Note: the PDK is modified. The flow below ran on IHP SG13G2 with a modified .lib file, in which the cells' delays, pin capacitances and power were randomly rescaled. The results are therefore not those of the original IHP SG13G2. The other PDK files (.lef, .gds, wire RC) are unchanged.

[config.mk]
export PLATFORM = ihp-sg13g2
export DESIGN_NAME = unfilter_top_flat
export DESIGN_NICKNAME = d
export VERILOG_FILES = /design/src/rtl/unfilter_top_pkg.sv /design/src/rtl/unfilter_top_if.sv /design/src/rtl/unfilter_top_line_buf.sv /design/src/rtl/unfilter_top.sv /design/src/flat_wrapper.sv
export SDC_FILE = /design/constraint.sdc
export NUM_CORES = 2
export LEC_CHECK = 0
export BUFFER_PORTS_ARGS = -buffer_cell sg13g2_buf_2
export CORE_UTILIZATION = 55
export DETAILED_ROUTE_END_ITERATION = 8
export LIB_FILES = /design/modified/sg13g2_stdcell_typ_1p20V_25C.lib
export PLACE_DENSITY = 0.73
export SETUP_SLACK_MARGIN = 0.3
export SLEW_MARGIN = 10
export SYNTH_ARGS = -nofsm -noshare
export SYNTH_HDL_FRONTEND = slang
export SYNTH_SLANG_ARGS = --single-unit
[constraint.sdc]
create_clock -name clk -period 4.33 [get_ports clk]
set_input_delay 0.2165 -clock clk [delete_from_list [all_inputs] [get_ports clk]]
set_output_delay 0.2165 -clock clk [all_outputs]
set_load 0.02 [all_outputs]
[src/rtl/unfilter_top_pkg.sv]
// Shared widths, filter-type codes, FSM encoding and the per-channel PNG predictor
// used by both the unfilter datapath and the matching encoder.
package unfilter_top_pkg;

    localparam int DATA_PXL_WD = 32;
    localparam int DATA_CHN_WD = 8;
    localparam int NUM_CHN     = DATA_PXL_WD / DATA_CHN_WD;
    localparam int SIZE_W_MAX  = 64;
    localparam int SIZE_W_WD   = $clog2(SIZE_W_MAX + 1);
    localparam int SIZE_H_WD   = 10;
    localparam int LB_AW       = $clog2(SIZE_W_MAX);

    typedef logic [DATA_CHN_WD-1:0] chn_t;
    typedef logic [DATA_PXL_WD-1:0] pxl_t;

    typedef enum logic [7:0] {
        FT_NONE  = 8'd0,
        FT_SUB   = 8'd1,
        FT_UP    = 8'd2,
        FT_AVG   = 8'd3,
        FT_PAETH = 8'd4
    } filter_e;

    localparam logic [1:0] ST_IDLE = 2'd0;
    localparam logic [1:0] ST_HDR  = 2'd1;
    localparam logic [1:0] ST_PXL  = 2'd2;

    function automatic logic signed [9:0] absDiff(input logic signed [9:0] d);
        return (d < 0) ? -d : d;
    endfunction

    // Undo one channel of a PNG filter; unknown types pass the byte through.
    function automatic chn_t unfilterChn(input logic [7:0] ftype, input chn_t x,
                                         input chn_t a, input chn_t b, input chn_t c);
        logic [8:0]        avgSum;
        logic signed [9:0] sa, sb, sc, pa, pb, pc;
        chn_t              pred;
        avgSum = {1'b0, a} + {1'b0, b};
        sa     = $signed({2'b00, a});
        sb     = $signed({2'b00, b});
        sc     = $signed({2'b00, c});
        pa     = absDiff(sb - sc);
        pb     = absDiff(sa - sc);
        pc     = absDiff(sa + sb - sc - sc);
        if (pa <= pb && pa <= pc) begin
            pred = a;
        end else if (pb <= pc) begin
            pred = b;
        end else begin
            pred = c;
        end
        case (ftype)
            FT_SUB:   return x + a;
            FT_UP:    return x + b;
            FT_AVG:   return x + avgSum[8:1];
            FT_PAETH: return x + pred;
            default:  return x;
        endcase
    endfunction

endpackage

[src/rtl/unfilter_top_if.sv]
// Frame control plus filtered-in / reconstructed-out pixel streams of the unfilter block.
interface unfilter_top_if;
    import unfilter_top_pkg::*;

    logic                 start_i;
    logic [SIZE_W_WD-1:0] cfg_w_i;
    logic [SIZE_H_WD-1:0] cfg_h_i;
    logic                 val_i;
    logic [DATA_PXL_WD-1:0] dat_i;
    logic                 val_o;
    logic [DATA_PXL_WD-1:0] dat_o;
    logic                 done_o;
    logic                 err_o;

    modport slave (
        input  start_i, cfg_w_i, cfg_h_i, val_i, dat_i,
        output val_o, dat_o, done_o, err_o
    );

    modport master (
        output start_i, cfg_w_i, cfg_h_i, val_i, dat_i,
        input  val_o, dat_o, done_o, err_o
    );

endinterface

[src/rtl/unfilter_top_line_buf.sv]
// One-row pixel store: single write port, registered read port that holds between reads.
module unfilter_line_buf #(
    parameter int DEPTH = 64,
    parameter int WD    = 32,
    parameter int AW    = 6
) (
    input  logic          clk,
    input  logic          we_i,
    input  logic [AW-1:0] wr_addr_i,
    input  logic [WD-1:0] wr_dat_i,
    input  logic          re_i,
    input  logic [AW-1:0] rd_addr_i,
    output logic [WD-1:0] rd_dat_o
);
    logic [WD-1:0] mem [DEPTH];
    logic [WD-1:0] rdDat_q;

    // Write-first forwarding covers one-pixel rows, where the next header's
    // read of address 0 lands on the same cycle as the previous row's write.
    always_ff @(posedge clk) begin
        if (we_i) begin
            mem[wr_addr_i] <= wr_dat_i;
        end
        if (re_i) begin
            rdDat_q <= (we_i && (wr_addr_i == rd_addr_i)) ? wr_dat_i : mem[rd_addr_i];
        end
    end

    assign rd_dat_o = rdDat_q;

endmodule

[src/rtl/unfilter_top.sv]
// PNG scanline unfilter: rebuilds RGBA pixels from per-row filter headers and filtered
// beats, keeping the previous row in a line buffer for the Up/Avg/Paeth predictors.
module unfilter_top
    import unfilter_top_pkg::*;
(
    input  logic          clk,
    input  logic          rstn,
    unfilter_top_if.slave bus
);
    logic [1:0]           state_q, state_d;
    logic [SIZE_W_WD-1:0] cfgW_q, cfgW_d, col_q, col_d;
    logic [SIZE_H_WD-1:0] cfgH_q, cfgH_d, row_q, row_d;
    logic [7:0]           ftype_q, ftype_d;
    logic                 err_q, err_d, val_q, val_d, done_q, done_d;
    pxl_t                 dat_q, dat_d, upLeft_q, upLeft_d;
    logic [LB_AW-1:0]     wrAddr_q, wrAddr_d, rdAddr;
    logic                 rdEn;
    pxl_t                 lbRdDat, leftPix, upPix, upLeftPix, recon;
    logic                 hdrBeat, pixBeat, lastCol, lastRow;

    assign hdrBeat = (state_q == ST_HDR) && bus.val_i && !bus.start_i;
    assign pixBeat = (state_q == ST_PXL) && bus.val_i && !bus.start_i;
    assign lastCol = (col_q == cfgW_q - SIZE_W_WD'(1));
    assign lastRow = (row_q == cfgH_q - SIZE_H_WD'(1));

    // Row 0 and column 0 see zero neighbours no matter what the buffer holds.
    assign leftPix   = (col_q == '0) ? '0 : dat_q;
    assign upPix     = (row_q == '0) ? '0 : lbRdDat;
    assign upLeftPix = ((col_q == '0) || (row_q == '0)) ? '0 : upLeft_q;

    for (genvar g = 0; g < NUM_CHN; g++) begin : gChn
        localparam int HI = DATA_PXL_WD - 1 - g * DATA_CHN_WD;
        assign recon[HI -: DATA_CHN_WD] = unfilterChn(ftype_q,
                                                      bus.dat_i[HI -: DATA_CHN_WD],
                                                      leftPix[HI -: DATA_CHN_WD],
                                                      upPix[HI -: DATA_CHN_WD],
                                                      upLeftPix[HI -: DATA_CHN_WD]);
    end

    // Prefetch the up pixel for the next beat; nothing past the row end is read.
    assign rdEn   = hdrBeat || (pixBeat && !lastCol);
    assign rdAddr = hdrBeat ? '0 : LB_AW'(col_q + SIZE_W_WD'(1));

    unfilter_line_buf #(
        .DEPTH (SIZE_W_MAX),
        .WD    (DATA_PXL_WD),
        .AW    (LB_AW)
    ) uLineBuf (
        .clk       (clk),
        .we_i      (val_q),
        .wr_addr_i (wrAddr_q),
        .wr_dat_i  (dat_q),
        .re_i      (rdEn),
        .rd_addr_i (rdAddr),
        .rd_dat_o  (lbRdDat)
    );

    always_comb begin
        state_d  = state_q;
        cfgW_d   = cfgW_q;
        cfgH_d   = cfgH_q;
        col_d    = col_q;
        row_d    = row_q;
        ftype_d  = ftype_q;
        err_d    = err_q;
        val_d    = 1'b0;
        dat_d    = dat_q;
        done_d   = 1'b0;
        upLeft_d = upLeft_q;
        wrAddr_d = wrAddr_q;
        if (bus.start_i) begin
            state_d = ST_HDR;
            cfgW_d  = bus.cfg_w_i;
            cfgH_d  = bus.cfg_h_i;
            col_d   = '0;
            row_d   = '0;
            err_d   = 1'b0;
        end else begin
            case (state_q)
                ST_IDLE: ;
                ST_HDR: begin
                    if (bus.val_i) begin
                        ftype_d  = bus.dat_i[DATA_PXL_WD-1 -: 8];
                        err_d    = err_q || (bus.dat_i[DATA_PXL_WD-1 -: 8] > FT_PAETH);
                        col_d    = '0;
                        upLeft_d = '0;
                        state_d  = ST_PXL;
                    end
                end
                ST_PXL: begin
                    if (bus.val_i) begin
                        val_d    = 1'b1;
                        dat_d    = recon;
                        wrAddr_d = LB_AW'(col_q);
                        upLeft_d = upPix;
                        if (lastCol) begin
                            col_d = '0;
                            if (lastRow) begin
                                state_d = ST_IDLE;
                                done_d  = 1'b1;
                            end else begin
                                row_d   = row_q + SIZE_H_WD'(1);
                                state_d = ST_HDR;
                            end
                        end else begin
                            col_d = col_q + SIZE_W_WD'(1);
                        end
                    end
                end
                default: state_d = ST_IDLE;
            endcase
        end
    end

    always_ff @(posedge clk or negedge rstn) begin
        if (!rstn) begin
            state_q  <= ST_IDLE;
            cfgW_q   <= '0;
            cfgH_q   <= '0;
            col_q    <= '0;
            row_q    <= '0;
            ftype_q  <= '0;
            err_q    <= 1'b0;
            val_q    <= 1'b0;
            dat_q    <= '0;
            done_q   <= 1'b0;
            upLeft_q <= '0;
            wrAddr_q <= '0;
        end else begin
            state_q  <= state_d;
            cfgW_q   <= cfgW_d;
            cfgH_q   <= cfgH_d;
            col_q    <= col_d;
            row_q    <= row_d;
            ftype_q  <= ftype_d;
            err_q    <= err_d;
            val_q    <= val_d;
            dat_q    <= dat_d;
            done_q   <= done_d;
            upLeft_q <= upLeft_d;
            wrAddr_q <= wrAddr_d;
        end
    end

    assign bus.val_o  = val_q;
    assign bus.dat_o  = dat_q;
    assign bus.done_o = done_q;
    assign bus.err_o  = err_q;

endmodule

[src/flat_wrapper.sv]
// flat-port wrapper written by rule: the top's interface ports become plain ports
module unfilter_top_flat import unfilter_top_pkg::*;
  (clk, rstn, bus_start_i, bus_cfg_w_i, bus_cfg_h_i, bus_val_i, bus_dat_i, bus_val_o, bus_dat_o, bus_done_o, bus_err_o);
  unfilter_top_if bus_i ();
  input  logic clk;
  input  logic rstn;
  input wire logic [$bits(bus_i.start_i)-1:0] bus_start_i;
  input wire logic [$bits(bus_i.cfg_w_i)-1:0] bus_cfg_w_i;
  input wire logic [$bits(bus_i.cfg_h_i)-1:0] bus_cfg_h_i;
  input wire logic [$bits(bus_i.val_i)-1:0] bus_val_i;
  input wire logic [$bits(bus_i.dat_i)-1:0] bus_dat_i;
  output wire logic [$bits(bus_i.val_o)-1:0] bus_val_o;
  output wire logic [$bits(bus_i.dat_o)-1:0] bus_dat_o;
  output wire logic [$bits(bus_i.done_o)-1:0] bus_done_o;
  output wire logic [$bits(bus_i.err_o)-1:0] bus_err_o;
  assign bus_i.start_i = bus_start_i;
  assign bus_i.cfg_w_i = bus_cfg_w_i;
  assign bus_i.cfg_h_i = bus_cfg_h_i;
  assign bus_i.val_i = bus_val_i;
  assign bus_i.dat_i = bus_dat_i;
  assign bus_val_o = bus_i.val_o;
  assign bus_dat_o = bus_i.dat_o;
  assign bus_done_o = bus_i.done_o;
  assign bus_err_o = bus_i.err_o;
  unfilter_top u_core (.clk(clk), .rstn(rstn), .bus(bus_i));
endmodule
[ihp-sg13g2_excerpts/config.mk]
# Excerpt of ihp-sg13g2/config.mk
# The design's config.mk overrides what is set with ?=.
export DONT_USE_CELLS += \
sg13g2_lgcp_1 \
sg13g2_sighold \
sg13g2_slgcp_1 \
sg13g2_dfrbp_2
export IO_PLACER_V ?= Metal2
export IO_PLACER_H ?= Metal3
export MIN_ROUTING_LAYER    ?= Metal2
export MAX_ROUTING_LAYER    ?= Metal5
[ihp-sg13g2_excerpts/tech.lef]
# Excerpt of ihp-sg13g2/lef/sg13g2_tech.lef
LAYER Metal2
  TYPE ROUTING ;
  DIRECTION VERTICAL ;
  PITCH 0.48 ;
  WIDTH 0.20 ;
END Metal2
LAYER Metal3
  TYPE ROUTING ;
  DIRECTION HORIZONTAL ;
  PITCH 0.42 ;
  WIDTH 0.20 ;
END Metal3
LAYER Metal4
  TYPE ROUTING ;
  DIRECTION VERTICAL ;
  PITCH 0.48 ;
  WIDTH 0.20 ;
END Metal4
LAYER Metal5
  TYPE ROUTING ;
  DIRECTION HORIZONTAL ;
  PITCH 0.42 ;
  WIDTH 0.20 ;
END Metal5
# Excerpt of ihp-sg13g2/lef/sg13g2_stdcell.lef
SITE CoreSite
  CLASS CORE ;
  SIZE 0.48 BY 3.78 ;
END CoreSite
[ihp-sg13g2_excerpts/setRC.tcl]
# Excerpt of ihp-sg13g2/setRC.tcl
# Resistance in kohm and capacitance in pF, per um of wire. Final timing uses extracted values instead.
set_layer_rc -layer Metal2 -resistance 2.53519E-03 -capacitance 1.69121E-04
set_layer_rc -layer Metal3 -resistance 1.54329E-03 -capacitance 1.82832E-04
set_layer_rc -layer Metal4 -resistance 6.31424E-04 -capacitance 1.66454E-04
set_layer_rc -layer Metal5 -resistance 6.84051E-04 -capacitance 8.57431E-05
set_wire_rc -signal -resistance 2.07259E-03 -capacitance 1.73072E-04
set_wire_rc -clock -resistance 2.48603E-03 -capacitance 1.44812E-04
[ihp-sg13g2_excerpts/modified/cells.lib]
/* modified .lib (not the original values) */
/* An excerpt, not the whole library; the values are the modified ones that the flow read. Cells:
   for some kinds of gate, the type with the most total area after synthesis. Some cells of the
   worst setup path after layout are included. Delay tables are given for some arcs of that path,
   cut to the rows and columns near its slews and loads. Of an arc's conditions, only those that set
   its delay on the path are kept. Further tables are examples, with their first few index points
   only. Everything else is left out. */
/* /design/modified/sg13g2_stdcell_typ_1p20V_25C.lib (modified) */
library (sg13g2_stdcell_typ_1p20V_25C) {
  delay_model : table_lookup;
  capacitive_load_unit (1,pf);
  leakage_power_unit : "1pW";
  time_unit : "1ns";
  voltage_unit : "1V";
  nom_voltage : 1.2;
  power_lut_template (POWER_7x7ds1) {
    variable_1 : input_transition_time;
    variable_2 : total_output_net_capacitance;
  }
  lu_table_template (TIMING_DELAY_7x7ds1) {
    variable_1 : input_net_transition;
    variable_2 : total_output_net_capacitance;
  }
  power_lut_template (passive_POWER_7x1ds1) {
    variable_1 : input_transition_time;
  }
  cell (sg13g2_a21oi_1) {
    area : 9.072;
    cell_leakage_power : 172.86;
    pin (Y) {
      direction : "output";
      function : "!((A1*A2)+B1)";
    }
    pin (A1) {
      direction : "input";
      capacitance : 0.0020796;
      rise_capacitance : 0.00206028;
      fall_capacitance : 0.00209892;
    }
    pin (A2) {
      direction : "input";
      capacitance : 0.00210415;
      rise_capacitance : 0.00213612;
      fall_capacitance : 0.00207218;
    }
    pin (B1) {
      direction : "input";
      capacitance : 0.00198602;
      rise_capacitance : 0.00203467;
      fall_capacitance : 0.00193738;
    }
  }
  cell (sg13g2_a22oi_1) {
    area : 10.8486;
    pin (Y) {
      direction : "output";
      function : "!((A1*A2)+(B1*B2))";
      timing () {
        related_pin : "B1";
        timing_sense : negative_unate;
        timing_type : combinational;
        when : "(A1 * !A2)";
        cell_fall (TIMING_DELAY_7x7ds1) {
          index_1 ("0.0186, 0.0966");
          index_2 ("0.001, 0.0234");
          values ( \
            "0.0330032, 0.111319", \
            "0.0546621, 0.142611" \
          );
        }
      }
    }
    pin (A1) {
      direction : "input";
      capacitance : 0.00214149;
      rise_capacitance : 0.00212559;
      fall_capacitance : 0.00215739;
    }
    pin (A2) {
      direction : "input";
      capacitance : 0.00213603;
      rise_capacitance : 0.00217147;
      fall_capacitance : 0.00210059;
    }
    pin (B1) {
      direction : "input";
      capacitance : 0.00209613;
      rise_capacitance : 0.00219078;
      fall_capacitance : 0.00200148;
    }
    pin (B2) {
      direction : "input";
      capacitance : 0.00208062;
      rise_capacitance : 0.00212437;
      fall_capacitance : 0.00203688;
    }
  }
  cell (sg13g2_and2_1) {
    area : 9.072;
    cell_leakage_power : 185.774;
    pin (X) {
      direction : "output";
      function : "(A*B)";
      timing () {
        related_pin : "B";
        timing_sense : positive_unate;
        timing_type : combinational;
        cell_rise (TIMING_DELAY_7x7ds1) {
          index_1 ("0.0966, 0.174");
          index_2 ("0.001, 0.0234");
          values ( \
            "0.0946573, 0.159415", \
            "0.11426, 0.180132" \
          );
        }
      }
    }
    pin (A) {
      direction : "input";
      capacitance : 0.00177979;
      rise_capacitance : 0.00178106;
      fall_capacitance : 0.00177852;
    }
    pin (B) {
      direction : "input";
      capacitance : 0.00177528;
      rise_capacitance : 0.00181265;
      fall_capacitance : 0.00173792;
    }
  }
  cell (sg13g2_buf_1) {
    area : 7.2576;
    cell_leakage_power : 178.714;
    pin (X) {
      direction : "output";
      function : "A";
      timing () {
        related_pin : "A";
        timing_sense : positive_unate;
        timing_type : combinational;
        cell_fall (TIMING_DELAY_7x7ds1) {
          index_1 ("0.0186, 0.0966, 0.174, 0.3294");
          index_2 ("0.001, 0.0234");
          values ( \
            "0.0331999, 0.0679713", \
            "0.0538532, 0.0895457", \
            "0.0664152, 0.102982", \
            "0.0836168, 0.122591" \
          );
        }
      }
    }
    pin (A) {
      direction : "input";
      capacitance : 0.0014712;
      rise_capacitance : 0.00149027;
      fall_capacitance : 0.00145213;
    }
  }
  cell (sg13g2_dfrbpq_1) {
    area : 48.9888;
    cell_leakage_power : 1337.55;
    pin (Q) {
      direction : "output";
      function : "IQ";
      timing () {
        related_pin : "CLK";
        timing_sense : non_unate;
        timing_type : rising_edge;
        cell_fall (TIMING_DELAY_7x7ds1) {
          index_1 ("0.0186, 0.0966, 0.174");
          index_2 ("0.001, 0.0234");
          values ( \
            "0.129599, 0.175659", \
            "0.161191, 0.207357", \
            "0.182429, 0.22857" \
          );
        }
      }
    }
    pin (CLK) {
      direction : "input";
      capacitance : 0.00246502;
      rise_capacitance : 0.00264272;
      fall_capacitance : 0.00225769;
      internal_power () {
        rise_power (passive_POWER_7x1ds1) {
          index_1 ("0.0186, 0.0966, 0.174");
          values ( \
            "0.0171225, 0.0165238, 0.0165647" \
          );
        }
      }
    }
    pin (D) {
      direction : "input";
      capacitance : 0.00126346;
      rise_capacitance : 0.00125448;
      fall_capacitance : 0.00127245;
    }
    pin (RESET_B) {
      direction : "input";
      capacitance : 0.00452713;
      rise_capacitance : 0.00453597;
      fall_capacitance : 0.00451976;
    }
    ff (IQ,IQN) {
      clear : "RESET_B'";
      clocked_on : "CLK";
      next_state : "D";
    }
  }
  cell (sg13g2_inv_1) {
    area : 5.4432;
    cell_leakage_power : 80.6441;
    pin (Y) {
      direction : "output";
      function : "!(A)";
      timing () {
        related_pin : "A";
        timing_sense : negative_unate;
        timing_type : combinational;
        cell_rise (TIMING_DELAY_7x7ds1) {
          index_1 ("0.0186, 0.0966");
          index_2 ("0.001, 0.0234");
          values ( \
            "0.0135727, 0.056032", \
            "0.02629, 0.0840701" \
          );
        }
      }
    }
    pin (A) {
      direction : "input";
      capacitance : 0.00286745;
      rise_capacitance : 0.0029192;
      fall_capacitance : 0.00281571;
    }
  }
  cell (sg13g2_mux2_1) {
    area : 18.144;
    cell_leakage_power : 692.213;
    pin (X) {
      direction : "output";
      function : "(!S*A0)+(S*A1)";
      timing () {
        related_pin : "A0";
        timing_sense : positive_unate;
        timing_type : combinational;
        cell_rise (TIMING_DELAY_7x7ds1) {
          index_1 ("0.0186, 0.0966");
          index_2 ("0.001, 0.0234");
          values ( \
            "0.0754296, 0.142855", \
            "0.109336, 0.177079" \
          );
        }
      }
      internal_power () {
        related_pin : "S";
        rise_power (POWER_7x7ds1) {
          index_1 ("0.0186, 0.0966, 0.174");
          index_2 ("0.001, 0.0234, 0.039");
          values ( \
            "0.0118906, 0.0123892, 0.0124252", \
            "0.0117709, 0.0122442, 0.0123207", \
            "0.01173, 0.0121106, 0.0121913" \
          );
        }
      }
    }
    pin (A0) {
      direction : "input";
      capacitance : 0.00180736;
      rise_capacitance : 0.00183496;
      fall_capacitance : 0.00177975;
    }
    pin (A1) {
      direction : "input";
      capacitance : 0.001875;
      rise_capacitance : 0.00190249;
      fall_capacitance : 0.00184751;
    }
    pin (S) {
      direction : "input";
      capacitance : 0.0032827;
      rise_capacitance : 0.00331278;
      fall_capacitance : 0.00325262;
    }
  }
  cell (sg13g2_nand2_1) {
    area : 7.2576;
    cell_leakage_power : 137.305;
    pin (Y) {
      direction : "output";
      function : "!(A*B)";
    }
    pin (A) {
      direction : "input";
      capacitance : 0.0023376;
      rise_capacitance : 0.00237139;
      fall_capacitance : 0.00230382;
    }
    pin (B) {
      direction : "input";
      capacitance : 0.00241228;
      rise_capacitance : 0.00250778;
      fall_capacitance : 0.00231676;
    }
  }
  cell (sg13g2_nand3_1) {
    area : 9.072;
    pin (Y) {
      direction : "output";
      function : "!(A*B*C)";
      timing () {
        related_pin : "C";
        timing_sense : negative_unate;
        timing_type : combinational;
        cell_fall (TIMING_DELAY_7x7ds1) {
          index_1 ("0.0186, 0.0966, 0.174, 0.3294");
          index_2 ("0.001, 0.0234, 0.039");
          values ( \
            "0.0582941, 0.196363, 0.291152", \
            "0.0845508, 0.228238, 0.323535", \
            "0.101887, 0.255187, 0.351739", \
            "0.125714, 0.301338, 0.403452" \
          );
        }
      }
    }
    pin (A) {
      direction : "input";
      capacitance : 0.00233261;
      rise_capacitance : 0.00236175;
      fall_capacitance : 0.00230348;
    }
    pin (B) {
      direction : "input";
      capacitance : 0.00243769;
      rise_capacitance : 0.00252308;
      fall_capacitance : 0.0023523;
    }
    pin (C) {
      direction : "input";
      capacitance : 0.00241313;
      rise_capacitance : 0.0025112;
      fall_capacitance : 0.00231505;
    }
  }
  cell (sg13g2_nor2_1) {
    area : 7.2576;
    cell_leakage_power : 117.751;
    pin (Y) {
      direction : "output";
      function : "!(A+B)";
    }
    pin (A) {
      direction : "input";
      capacitance : 0.00276702;
      rise_capacitance : 0.00274108;
      fall_capacitance : 0.00279295;
    }
    pin (B) {
      direction : "input";
      capacitance : 0.00265634;
      rise_capacitance : 0.00272342;
      fall_capacitance : 0.00258926;
    }
  }
  cell (sg13g2_nor2_2) {
    area : 10.8864;
    pin (Y) {
      direction : "output";
      function : "!(A+B)";
      timing () {
        related_pin : "B";
        timing_sense : negative_unate;
        timing_type : combinational;
        cell_rise (TIMING_DELAY_7x7ds1) {
          index_1 ("0.0186, 0.0966");
          index_2 ("0.001, 0.0234, 0.039");
          values ( \
            "0.0332352, 0.106269, 0.155123", \
            "0.0551958, 0.142569, 0.19252" \
          );
        }
      }
    }
    pin (A) {
      direction : "input";
      capacitance : 0.00528102;
      rise_capacitance : 0.00523942;
      fall_capacitance : 0.00532263;
    }
    pin (B) {
      direction : "input";
      capacitance : 0.00509993;
      rise_capacitance : 0.00523352;
      fall_capacitance : 0.00496633;
    }
  }
  cell (sg13g2_o21ai_1) {
    area : 9.072;
    cell_leakage_power : 192.493;
    pin (Y) {
      direction : "output";
      function : "!((A1+A2)*B1)";
      timing () {
        related_pin : "A1";
        timing_sense : negative_unate;
        timing_type : combinational;
        cell_rise (TIMING_DELAY_7x7ds1) {
          index_1 ("0.0186, 0.0966");
          index_2 ("0.001, 0.0234, 0.039");
          values ( \
            "0.0688467, 0.230336, 0.340914", \
            "0.0982087, 0.263713, 0.374582" \
          );
        }
      }
      internal_power () {
        related_pin : "B1";
        rise_power (POWER_7x7ds1) {
          index_1 ("0.0186, 0.0966, 0.174");
          index_2 ("0.001, 0.0234, 0.039");
          values ( \
            "0.00284813, 0.00371182, 0.003699", \
            "0.0025902, 0.00331488, 0.00338042", \
            "0.00283957, 0.00307161, 0.00330092" \
          );
        }
      }
    }
    pin (A1) {
      direction : "input";
      capacitance : 0.00252866;
      rise_capacitance : 0.00259813;
      fall_capacitance : 0.00245919;
    }
    pin (A2) {
      direction : "input";
      capacitance : 0.00250545;
      rise_capacitance : 0.00264566;
      fall_capacitance : 0.00236525;
    }
    pin (B1) {
      direction : "input";
      capacitance : 0.00240722;
      rise_capacitance : 0.00247472;
      fall_capacitance : 0.00233973;
    }
  }
  cell (sg13g2_or2_1) {
    area : 9.072;
    cell_leakage_power : 244.726;
    pin (X) {
      direction : "output";
      function : "(A+B)";
    }
    pin (A) {
      direction : "input";
      capacitance : 0.00195031;
      rise_capacitance : 0.00194285;
      fall_capacitance : 0.00195777;
    }
    pin (B) {
      direction : "input";
      capacitance : 0.00181472;
      rise_capacitance : 0.00185568;
      fall_capacitance : 0.00177376;
    }
  }
  cell (sg13g2_or3_1) {
    area : 12.7008;
    pin (X) {
      direction : "output";
      function : "(A+B+C)";
      timing () {
        related_pin : "B";
        timing_sense : positive_unate;
        timing_type : combinational;
        cell_fall (TIMING_DELAY_7x7ds1) {
          index_1 ("0.0186, 0.0966, 0.174");
          index_2 ("0.001, 0.0234");
          values ( \
            "0.133231, 0.211218", \
            "0.162523, 0.240788", \
            "0.184256, 0.264166" \
          );
        }
      }
    }
    pin (A) {
      direction : "input";
      capacitance : 0.00204944;
      rise_capacitance : 0.0020578;
      fall_capacitance : 0.00204109;
    }
    pin (B) {
      direction : "input";
      capacitance : 0.00199683;
      rise_capacitance : 0.00202586;
      fall_capacitance : 0.0019678;
    }
    pin (C) {
      direction : "input";
      capacitance : 0.00189843;
      rise_capacitance : 0.00197452;
      fall_capacitance : 0.00182236;
    }
  }
  cell (sg13g2_tiehi) {
    area : 7.2576;
    cell_leakage_power : 135.294;
    pin (L_HI) {
      direction : "output";
      function : "1";
    }
  }
  cell (sg13g2_xnor2_1) {
    area : 14.5152;
    cell_leakage_power : 539.505;
    pin (Y) {
      direction : "output";
      function : "!(A^B)";
      timing () {
        related_pin : "B";
        timing_sense : positive_unate;
        timing_type : combinational;
        when : "A";
        cell_fall (TIMING_DELAY_7x7ds1) {
          index_1 ("0.0186, 0.0966, 0.174");
          index_2 ("0.001, 0.0234, 0.039");
          values ( \
            "0.0647459, 0.146871, 0.204131", \
            "0.0935622, 0.177859, 0.235317", \
            "0.112273, 0.197611, 0.255049" \
          );
        }
      }
      timing () {
        related_pin : "B";
        timing_sense : non_unate;
        timing_type : combinational;
        cell_fall (TIMING_DELAY_7x7ds1) {
          index_1 ("0.0186, 0.0966, 0.174");
          index_2 ("0.001, 0.0234, 0.039");
          values ( \
            "0.0375474, 0.123342, 0.180971", \
            "0.0607775, 0.15621, 0.214607", \
            "0.0749906, 0.184214, 0.245321" \
          );
        }
      }
    }
    pin (A) {
      direction : "input";
      capacitance : 0.00455365;
      rise_capacitance : 0.00458053;
      fall_capacitance : 0.00452677;
    }
    pin (B) {
      direction : "input";
      capacitance : 0.00412153;
      rise_capacitance : 0.00413878;
      fall_capacitance : 0.00410428;
    }
  }
}
(results with the modified .lib)
**Yosys cells after proc, flatten, opt, wreduce, memory -nomap -nowiden**

Memories as Yosys holds them, arrays and structs flattened. A register that Yosys moved wholly into a read port is not among the register bits.
Cells that the tools add are included.

- Flip-flop bits (word level): 117
- RAM bits: 2048
- Memories: 1

- Add/sub/neg operators: 56
- $lt $le $gt $ge: 25
- Equality and inequality tests: 15
- Muxes and demuxes: 60
- Bitwise gates (word level): 1
- Reductions and logical operators: 30

Memories:

| memory | words | bits a word | rd ports | clocked after Yosys merged registers in | write ports | RTL line | RTL |
|---|---|---|---|---|---|---|---|
| u_core.uLineBuf.mem | 64 | 32 | 1 | 1 | 1 | unfilter_top_line_buf.sv:15 | `logic [WD-1:0] mem [DEPTH];` |

Operators by type and width:

| kind | count |
|---|---|
| $mux 10 | 17 |
| $mux 32 | 5 |
| $add 8x8->8 | 16 |
| $pmux 8 s4 | 4 |
| $le 10x10->1 | 12 |
| $neg 9->10 | 8 |
| $sub 10x9->10 | 8 |
| $add 8x8->9 | 8 |
| $lt 9x1->1 const B | 8 |
| $sub 8x8->9 | 8 |
| $mux 8 | 8 |
| $pmux 32 s2 | 1 |
| $lt 10x1->1 const B | 4 |
| $neg 10->10 | 4 |
| $mux 7 | 4 |
| $eq 8x2->1 const B | 2 |
| $mux 1 | 14 |
| $pmux 7 s2 | 1 |
| $reduce_and 4->1 | 3 |
| $add 10x1->10 const B | 1 |
| $eq 10x10->1 | 1 |
| $logic_not 10->1 | 1 |
| $reduce_bool 2->1 | 5 |
| $sub 10x1->10 const B | 1 |
| 23 further kinds | 43 |

**Logic depth before layout (Yosys ltp)**

- Depth after elaboration: 12
- Gate-level depth with buffers: 49
- Mapped depth without buffers: 30

**By module**

Synthesis repeated with hierarchy kept, for this count alone.

- Cells, all modules: 10750
- Area total of the unflattened synthesis: 227334.9 µm²

By module, submodules not included:

| module | times used | cells each | area each (µm²) | sequential area each (µm²) |
|---|---|---|---|---|
| unfilter_line_buf | 1 | 6257 | 178422.2 | 101896.7 |
| unfilter_top | 1 | 4493 | 48912.7 | 5731.7 |

**Worst setup path after synthesis**

No wires, ideal clock.

- Path type: flip-flop to flip-flop
- From: register u_core.row_q[4]
- To: register u_core.dat_q[23] (netlist: u_core.bus.dat_o[23])
- Library setup time: 0.106 ns
- Arrival: 3.578 ns
- Setup slack: 0.646 ns
- Cell stages (with the launch flop): 45
- Path buffers: 14
- Clock period less this slack: 3.684 ns
- Path through: dfrbpq_1 buf_16 nor4_2 nand3_1 buf_4 buf_16 a21o_1 buf_2 a221oi_1 buf_2 o21ai_1 o21ai_1 buf_8 a22oi_1 nand3b_1 buf_4 a221oi_1 buf_8 [9 not listed] buf_8 mux2_1 a21o_1 buf_4 and2_1 a21oi_1 nand4_1 buf_2 or2_1 a21o_1 buf_4 nand4_1 nand3_1 a22oi_1 xnor2_1 nor2_2 xnor2_1 o21ai_1

- Longest elaborated chain between the ends: 12
- Elaborated cells between the ends (all ways): 29
- Classes of those cells: 12 x add/sub; 6 x order compare; 8 x mux; 3 x reduce/logical

RTL lines:

| element | RTL line | RTL |
|---|---|---|
| start: declaration | unfilter_top.sv:12 | `logic [SIZE_H_WD-1:0] cfgH_q, cfgH_d, row_q, row_d;` |
| start signal: assignment | unfilter_top.sv:134 | `row_q <= row_d;` |
| $logic_not 10->1 (*) | unfilter_top.sv:28, unfilter_top.sv:29 |  |
| $mux 32 / $logic_or 1x1->1 (equally long branches) | unfilter_top.sv:28, unfilter_top.sv:29 |  |
| $add 8x8->9 / $mux 32 (equally long branches) | unfilter_top_pkg.sv:38, unfilter_top_pkg.sv:44, unfilter_top.sv:29 |  |
| $sub 10x9->10 (2 in a row) | unfilter_top_pkg.sv:44 | `pc = absDiff(sa + sb - sc - sc);` |
| $neg 10->10 / $lt 10x1->1 (equally long branches) | unfilter_top_pkg.sv:29 | `return (d < 0) ? -d : d;` |
| $mux 10 | unfilter_top_pkg.sv:29 |  |
| $le 10x10->1 (on tied branches) | unfilter_top_pkg.sv:47, unfilter_top_pkg.sv:45 |  |
| $mux 8 / $logic_and 1x1->1 (equally long branches) | unfilter_top_pkg.sv:47, unfilter_top_pkg.sv:45 |  |
| $mux 8 | unfilter_top_pkg.sv:45 | `if (pa <= pb && pa <= pc) begin` |
| $add 8x8->8 | unfilter_top_pkg.sv:56 | `FT_PAETH: return x + pred;` |
| $pmux 8 s4 (*) | unfilter_top_pkg.sv:52 | `case (ftype)` |
| end signal: assignment | unfilter_top.sv:138 | `dat_q <= dat_d;` |
| end: declaration | unfilter_top.sv:15 | `pxl_t dat_q, dat_d, upLeft_q, upLeft_d;` |

Mark *: on every way between the ends. The rest lies on a longest branch, timed or not.
A chain may end at the register's enable or synchronous reset.

**Worst setup path after layout**

- From: register u_core.col_q[5]
- To: register u_core.dat_q[23] (netlist: u_core.bus.dat_o[23])

- Longest elaborated chain between the ends: 12
- Elaborated cells between the ends (all ways): 29
- Classes of those cells: 12 x add/sub; 6 x order compare; 8 x mux; 3 x reduce/logical

RTL lines:

| element | RTL line | RTL |
|---|---|---|
| start: declaration | unfilter_top.sv:11 | `logic [SIZE_W_WD-1:0] cfgW_q, cfgW_d, col_q, col_d;` |
| start signal: assignment | unfilter_top.sv:133 | `col_q <= col_d;` |
| $logic_not 7->1 (*) | unfilter_top.sv:27, unfilter_top.sv:29 |  |
| $mux 32 / $logic_or 1x1->1 (equally long branches) | unfilter_top.sv:27, unfilter_top.sv:29 |  |
| $add 8x8->9 / $mux 32 (equally long branches) | unfilter_top_pkg.sv:38, unfilter_top_pkg.sv:44, unfilter_top.sv:29 |  |
| $sub 10x9->10 (2 in a row) | unfilter_top_pkg.sv:44 |  |
| $neg 10->10 / $lt 10x1->1 (equally long branches) | unfilter_top_pkg.sv:29 |  |
| $mux 10 | unfilter_top_pkg.sv:29 |  |
| $le 10x10->1 (on tied branches) | unfilter_top_pkg.sv:47, unfilter_top_pkg.sv:45 |  |
| $mux 8 / $logic_and 1x1->1 (equally long branches) | unfilter_top_pkg.sv:47, unfilter_top_pkg.sv:45 |  |
| $mux 8 | unfilter_top_pkg.sv:45 |  |
| $add 8x8->8 | unfilter_top_pkg.sv:56 |  |
| $pmux 8 s4 (*) | unfilter_top_pkg.sv:52 |  |

Marked as above.

**Cells and area after synthesis, for the excerpt's cell types**

Instances and area:

| cell type | count | total area (µm²) |
|---|---|---|
| dfrbpq_1 | 2197 | 107628.4 |
| mux2_1 | 1951 | 35398.9 |
| o21ai_1 | 1237 | 11222.1 |
| buf_1 | 1322 | 9594.5 |
| nand2_1 | 907 | 6582.6 |
| a21oi_1 | 530 | 4808.2 |
| xnor2_1 | 259 | 3759.4 |
| nor2_1 | 511 | 3708.6 |
| nand3_1 | 304 | 2757.9 |
| or2_1 | 225 | 2041.2 |
| a22oi_1 | 112 | 1215.0 |
| and2_1 | 133 | 1206.6 |
| inv_1 | 147 | 800.2 |
| or3_1 | 41 | 520.7 |
| nor2_2 | 12 | 130.6 |
| tiehi | 1 | 7.3 |
| other types (26) | 1845 | 30850.2 |
| total | 11734 | 222232.6 |

**Slew, load and delay along the final worst setup path**

With extracted wires. A load is pins plus wire; the timer also models wire resistance, so a delay can differ from the table's value at that load.

- Path type: flip-flop to flip-flop
- Launch clock arrival: 0.2379 ns

Arcs:

| cell type | pins | edge in and out | wire delay to the input (ns) | slew at the input (ns) | fanout | output load (pF) | cell delay (ns) |
|---|---|---|---|---|---|---|---|
| dfrbpq_1 | CLK -> Q | rise -> fall | 0.0000 | 0.0142 | 4 | 0.0153 | 0.1572 |
| or3_1 | B -> X | fall -> fall | 0.0001 | 0.0462 | 1 | 0.0025 | 0.1490 |
| buf_2 | A -> X | fall -> fall | 0.0000 | 0.0339 | 2 | 0.0309 | 0.0675 |
| buf_4 | A -> X | fall -> fall | 0.0014 | 0.0377 | 8 | 0.0636 | 0.0708 |
| o21ai_1 | A1 -> Y | fall -> rise | 0.0013 | 0.0401 | 2 | 0.0100 | 0.1426 |
| nand3_1 | C -> Y | rise -> fall | 0.0001 | 0.1343 | 2 | 0.0088 | 0.1448 |
| buf_1 | A -> X | fall -> fall | 0.0002 | 0.1077 | 1 | 0.0065 | 0.0645 |
| a221oi_1 | B2 -> Y | fall -> rise | 0.0001 | 0.0201 | 1 | 0.0040 | 0.1129 |
| buf_2 | A -> X | rise -> rise | 0.0000 | 0.1012 | 2 | 0.0107 | 0.0693 |
| buf_8 | A -> X | rise -> rise | 0.0001 | 0.0225 | 2 | 0.0131 | 0.0394 |
| nor2_2 | B -> Y | rise -> fall | 0.0003 | 0.0127 | 2 | 0.0078 | 0.0281 |
| xnor2_1 | A -> Y | fall -> fall | 0.0001 | 0.0265 | 3 | 0.0106 | 0.1047 |
| [28 not listed] | - | - | - | - | - | - | - |
| buf_1 | A -> X | fall -> fall | 0.0001 | 0.0390 | 1 | 0.0035 | 0.0425 |
| o21ai_1 | A2 -> Y | fall -> rise | 0.0000 | 0.0137 | 1 | 0.0037 | 0.0776 |
| o21ai_1 | A1 -> Y | rise -> fall | 0.0000 | 0.0733 | 3 | 0.0128 | 0.1219 |
| nand3_1 | B -> Y | fall -> rise | 0.0002 | 0.0968 | 1 | 0.0031 | 0.0659 |
| nand4_1 | D -> Y | rise -> fall | 0.0000 | 0.0459 | 1 | 0.0053 | 0.1287 |
| o21ai_1 | A2 -> Y | fall -> rise | 0.0001 | 0.0974 | 1 | 0.0053 | 0.1230 |
| and2_1 | B -> X | rise -> rise | 0.0001 | 0.0984 | 2 | 0.0055 | 0.1080 |
| a22oi_1 | B1 -> Y | rise -> fall | 0.0000 | 0.0338 | 1 | 0.0059 | 0.0546 |
| xnor2_1 | B -> Y | fall -> fall | 0.0001 | 0.0528 | 1 | 0.0056 | 0.0946 |
| nor2_2 | B -> Y | fall -> rise | 0.0000 | 0.0704 | 1 | 0.0077 | 0.0726 |
| xnor2_1 | B -> Y | rise -> fall | 0.0001 | 0.0605 | 1 | 0.0039 | 0.0617 |
| o21ai_1 | A2 -> Y | fall -> rise | 0.0000 | 0.0396 | 1 | 0.0023 | 0.0782 |

- Arrival: 4.4145 ns
- Data required time: 4.4622 ns
- Setup slack: 0.0477 ns

(results with the modified .lib)
==> results.md <==
- DR iter-0 viols: 8011
- DPL Wire Length: 432 mm
- Register area share after synthesis: 48.4%
- Multi-input logic area: 99600 µm²
- Max-slew violation count: 0
- Worst r2r src: u_core.col_q[5]$_DFFE_PN0P_
- Congestion Overflow GR: 0
- Finish-stage setup viols: 0
- Syn avg cell area: approximately 19 µm²
- Fraction of synthesized area in multiplexers: 21.5%
- Outcome: completed
- Fillers: between 15k and 20k
- Sequential cell area: between 100000 and 150000 µm²
- Skew-Pair Late Insertion Delay: 0.24 ns
- Fmax: 234 MHz
- Setup TNS: 0 ns
- Worst slew pin tran: between 1 and 1.5 ns
- Vias in the first global route: 97.0k
- Leading area contributor after synthesis: dfrbpq_1
- Diode count: 0
- Detailed Routing Iterations Pass 1: 5
- H-tree depth: 6
- Synthesized area: between 200000 and 250000 µm²
- Pleak: about 24 µW
- Main combinational cell family by area after synthesis: multiplexers
- Final Wtd Congestion: 0.571
- Synth cell count leaders: 2197 x dfrbpq_1, 1951 x mux2_1, 1322 x buf_1, 1237 x o21ai_1, 907 x nand2_1
- Worst Setup SP: u_core.col_q[5]$_DFFE_PN0P_
- Tcrit/Tclk final: between 90% and 100%
- Largest net degree at the start of global routing: 9
- CP endpoint: u_core.bus.dat_o[23]$_DFFE_PN0P_
- Final hold vios: 0
- CTS Sinks: 2197
- DRT Wirelength: 565 mm
- Global-route wire length before repair: 808 mm
- Synth unique cells: 42
- Share of layout cells above drive strength 1: between 6 and 7%
- Compound-Gate Fraction of Synth Area: 9.73%
- Final core occ: 64.2%
- Total GRT Usage: 15.4%
- Die ar.: 450000 µm²
- Area fraction in and, or, nand and nor cells after synthesis: around 11%
- Num CTS Buffers: 349
- Final ANT Viol Nets: 0
- Worst-path maximum fanout: 8
- Max Buffers Root-to-Sink: 4
- CP peak stage delay: roughly 0.17 ns
- Peak VDD IR: ~16000 µV
- WP data arrival: ~4.4 ns
- Fin Clk Skew: between 0.01 and 0.015 ns
- Relative slew slack: 55.8%
- Die width: 671 µm
- Avg WL per Cell: 38.7 µm
- Dominant synthesized flop cell: dfrbpq_1
- FF-to-FF path depth: 51
- CP max-delay cell: or3_1
- Via density: 6.82
- CTS tree: done
- Cell with the most instances after synthesis: dfrbpq_1
- Worst setup EP type: register
- Hold Crit Class: input pin to async pin
- Yosys Warn Count: 1
- CTS Hold Buffers Added: 0
- Top cell by count, worst path: buf_2
- Pwr/cell area: roughly 290 nW/µm²
- Xor/xnor share of the synthesized area: under 10%
- CTS clk-pin slew, worst paths: 0.01 ns
- Initial Utilization: 55.4%
- Crit Path Class: register to register
- Mapped Cells: 11.7k
- Total vias in the final route: 99.7k
- Reg-to-reg critical path endpoint: u_core.bus.dat_o[23]$_DFFE_PN0P_
- Io pins: 88
- Req. time, crit path: roughly 4.5 ns
- Yosys top cell area share: 48.4%
- Tapcells: 0
- RSZ-0062 raised after global routing: true
- Maxcap violations: 0
- Core area: 401000 µm²
- Row Count: 167
- Layout area overhead: 15.8%
- Max-fanout violation count: 0
- Final #Nets: roughly 15k
- R2R Setup Slk: 0.05 ns
- Initial antenna violation count: 2
- PortBufs: between 80 and 90
- Root Buffer: buf_16
- Largest cells by area after synthesis: dfrbpq_1 48%, mux2_1 16%, mux4_1 5.6%
- Startpoint types: register
- Residual DRC: 0
- Die Y: 671 µm
- Min cycle time layout: 4.28 ns
- Synth Register Bits: 2197
==> layout make-up <==
class                   instances  share of cell area [%]
clock buffers                 396                    6.95
repair buffers               2098                    6.35
multi-input cells            7708                    38.7
inverters                     148                   0.314
flip-flops and latches       2197                    41.8
clock inverters                 1                 0.00423
tie cells                    2080                    5.87
==> power by group <==
part           internal [µW]  total (µW)  switching, µW
combinational           1310        3660           2350
clock                  21000       26500           5560
sequential             43300       43500            205
==> placed cells by master (no fill, tap or decap), types with 16 or more instances in the layout <==
| cell | n |
|---|---|
| dfrbpq_1 | 2189 |
| tiehi | 2080 |
| mux2_1 | 1951 |
| buf_1 | 1754 |
| o21ai_1 | 1237 |
| nand2_1 | 887 |
| a21oi_1 | 508 |
| nor2_1 | 490 |
| buf_16 | 399 |
| mux4_1 | 324 |
| buf_2 | 310 |
| nand3_1 | 304 |
| nand2b_1 | 288 |
| xnor2_1 | 259 |
| or2_1 | 225 |
| a221oi_1 | 189 |
| inv_1 | 147 |
| nor3_1 | 142 |
| and2_1 | 130 |
| a22oi_1 | 112 |
| a21o_1 | 101 |
| nand4_1 | 82 |
| xor2_1 | 74 |
| nor2b_1 | 62 |
| a21oi_2 | 44 |
| or3_1 | 40 |
| and3_1 | 39 |
| nand3b_1 | 37 |
| nor2_2 | 33 |
| nand2_2 | 31 |
| nor4_1 | 28 |
| or4_1 | 25 |
| nor3_2 | 20 |
| nor4_2 | 17 |
| and4_1 | 16 |
| buf_8 | 16 |
==> cell families after synthesis <==
| group | after synthesis |
|---|---|
| compound gates | 2193 |
| xor+xnor | 333 |
| buf+inv | 1828 |
| flops | 2197 |
| mux | 2275 |
| other cells | 1 |
| simple gates | 2907 |
==> state kept, by name (all words and copies together) (netlist names), 2 cells and up <==
name / cells
u_core.bus.dat_o: 32
u_core.row_q: 10
u_core.col_q: 7
u_core.uLineBuf.rd_dat_o: 32
u_core.cfgW_q: 7
u_core.ftype_q: 8
u_core.cfgH_q: 10
u_core.state_q: 2
u_core.uLineBuf.mem: 2048
u_core.upLeft_q: 32
u_core.wrAddr_q: 6
==> worst min-delay path by stage <==
stage                                            endpoint                             startpoint  slack, ns  cells past startpoint
floorplan            u_core.uLineBuf.mem[4][11]$_DFFE_PP_   u_core.uLineBuf.mem[4][11]$_DFFE_PP_       0.22                      2
global placement      u_core.uLineBuf.mem[0][2]$_DFFE_PP_    u_core.uLineBuf.mem[0][2]$_DFFE_PP_       0.23                      2
detailed placement  u_core.uLineBuf.mem[19][15]$_DFFE_PP_  u_core.uLineBuf.mem[19][15]$_DFFE_PP_       0.23                      2
CTS                          u_core.cfgH_q[3]$_DFFE_PN0P_                                   rstn       0.02                      1
global route                 u_core.cfgH_q[3]$_DFFE_PN0P_                                   rstn       0.03                      1
finish                       u_core.cfgH_q[3]$_DFFE_PN0P_                                   rstn       0.13                      1
==> routing by layer <==
| metal | share of wire, % | wire length, µm | global-route usage [%] | up-vias |
|---|---|---|---|---|
| Metal2 | 47 | 269000 | 36.0 | 47800 |
| Metal3 | 44 | 251000 | 25.0 | 5177 |
| Metal1 | - | - | - | 46600 |
| Metal4 | 7.6 | 42900 | 1.56 | 222 |
| Metal5 | 0.55 | 3130 | 0.175 | - |
==> critical path, delay by kind of cell (launching register included) <==
kind                   cells  cell delay [ns]
AND/OR/NAND/NOR           13             1.24
AO/OA/AOI/OAI             12             1.18
flip-flops                 1             0.16
XOR/XNOR                   3             0.25
buffers and inverters     21             1.07
multiplexers               2             0.27
==> through the flow <==
step	instances	hold WS [ns]	cell area, µm²	power, µW	setup WS, ns
floorplan	13800	0.222	237000	45800	0.646
global placement	13900	0.230	236000	47100	-0.225
detailed placement	13900	0.235	236000	47200	-0.334
CTS	14500	0.0162	255000	73400	0.300
finish	14600	0.127	257000	73700	0.0477
global route	14600	0.0262	257000	74600	-0.190
==> what timing repair did <==
| action | in CTS | in global routing |
|---|---|---|
| setup endpoints to repair | 21 | 22 |
| gates resized for setup | 73 | 155 |
| pin swaps | 135 | 198 |
| setup buffers | 168 | 163 |
| hold endpoints to repair | 0 | 0 |
Power figures use the tool's default switching activity.
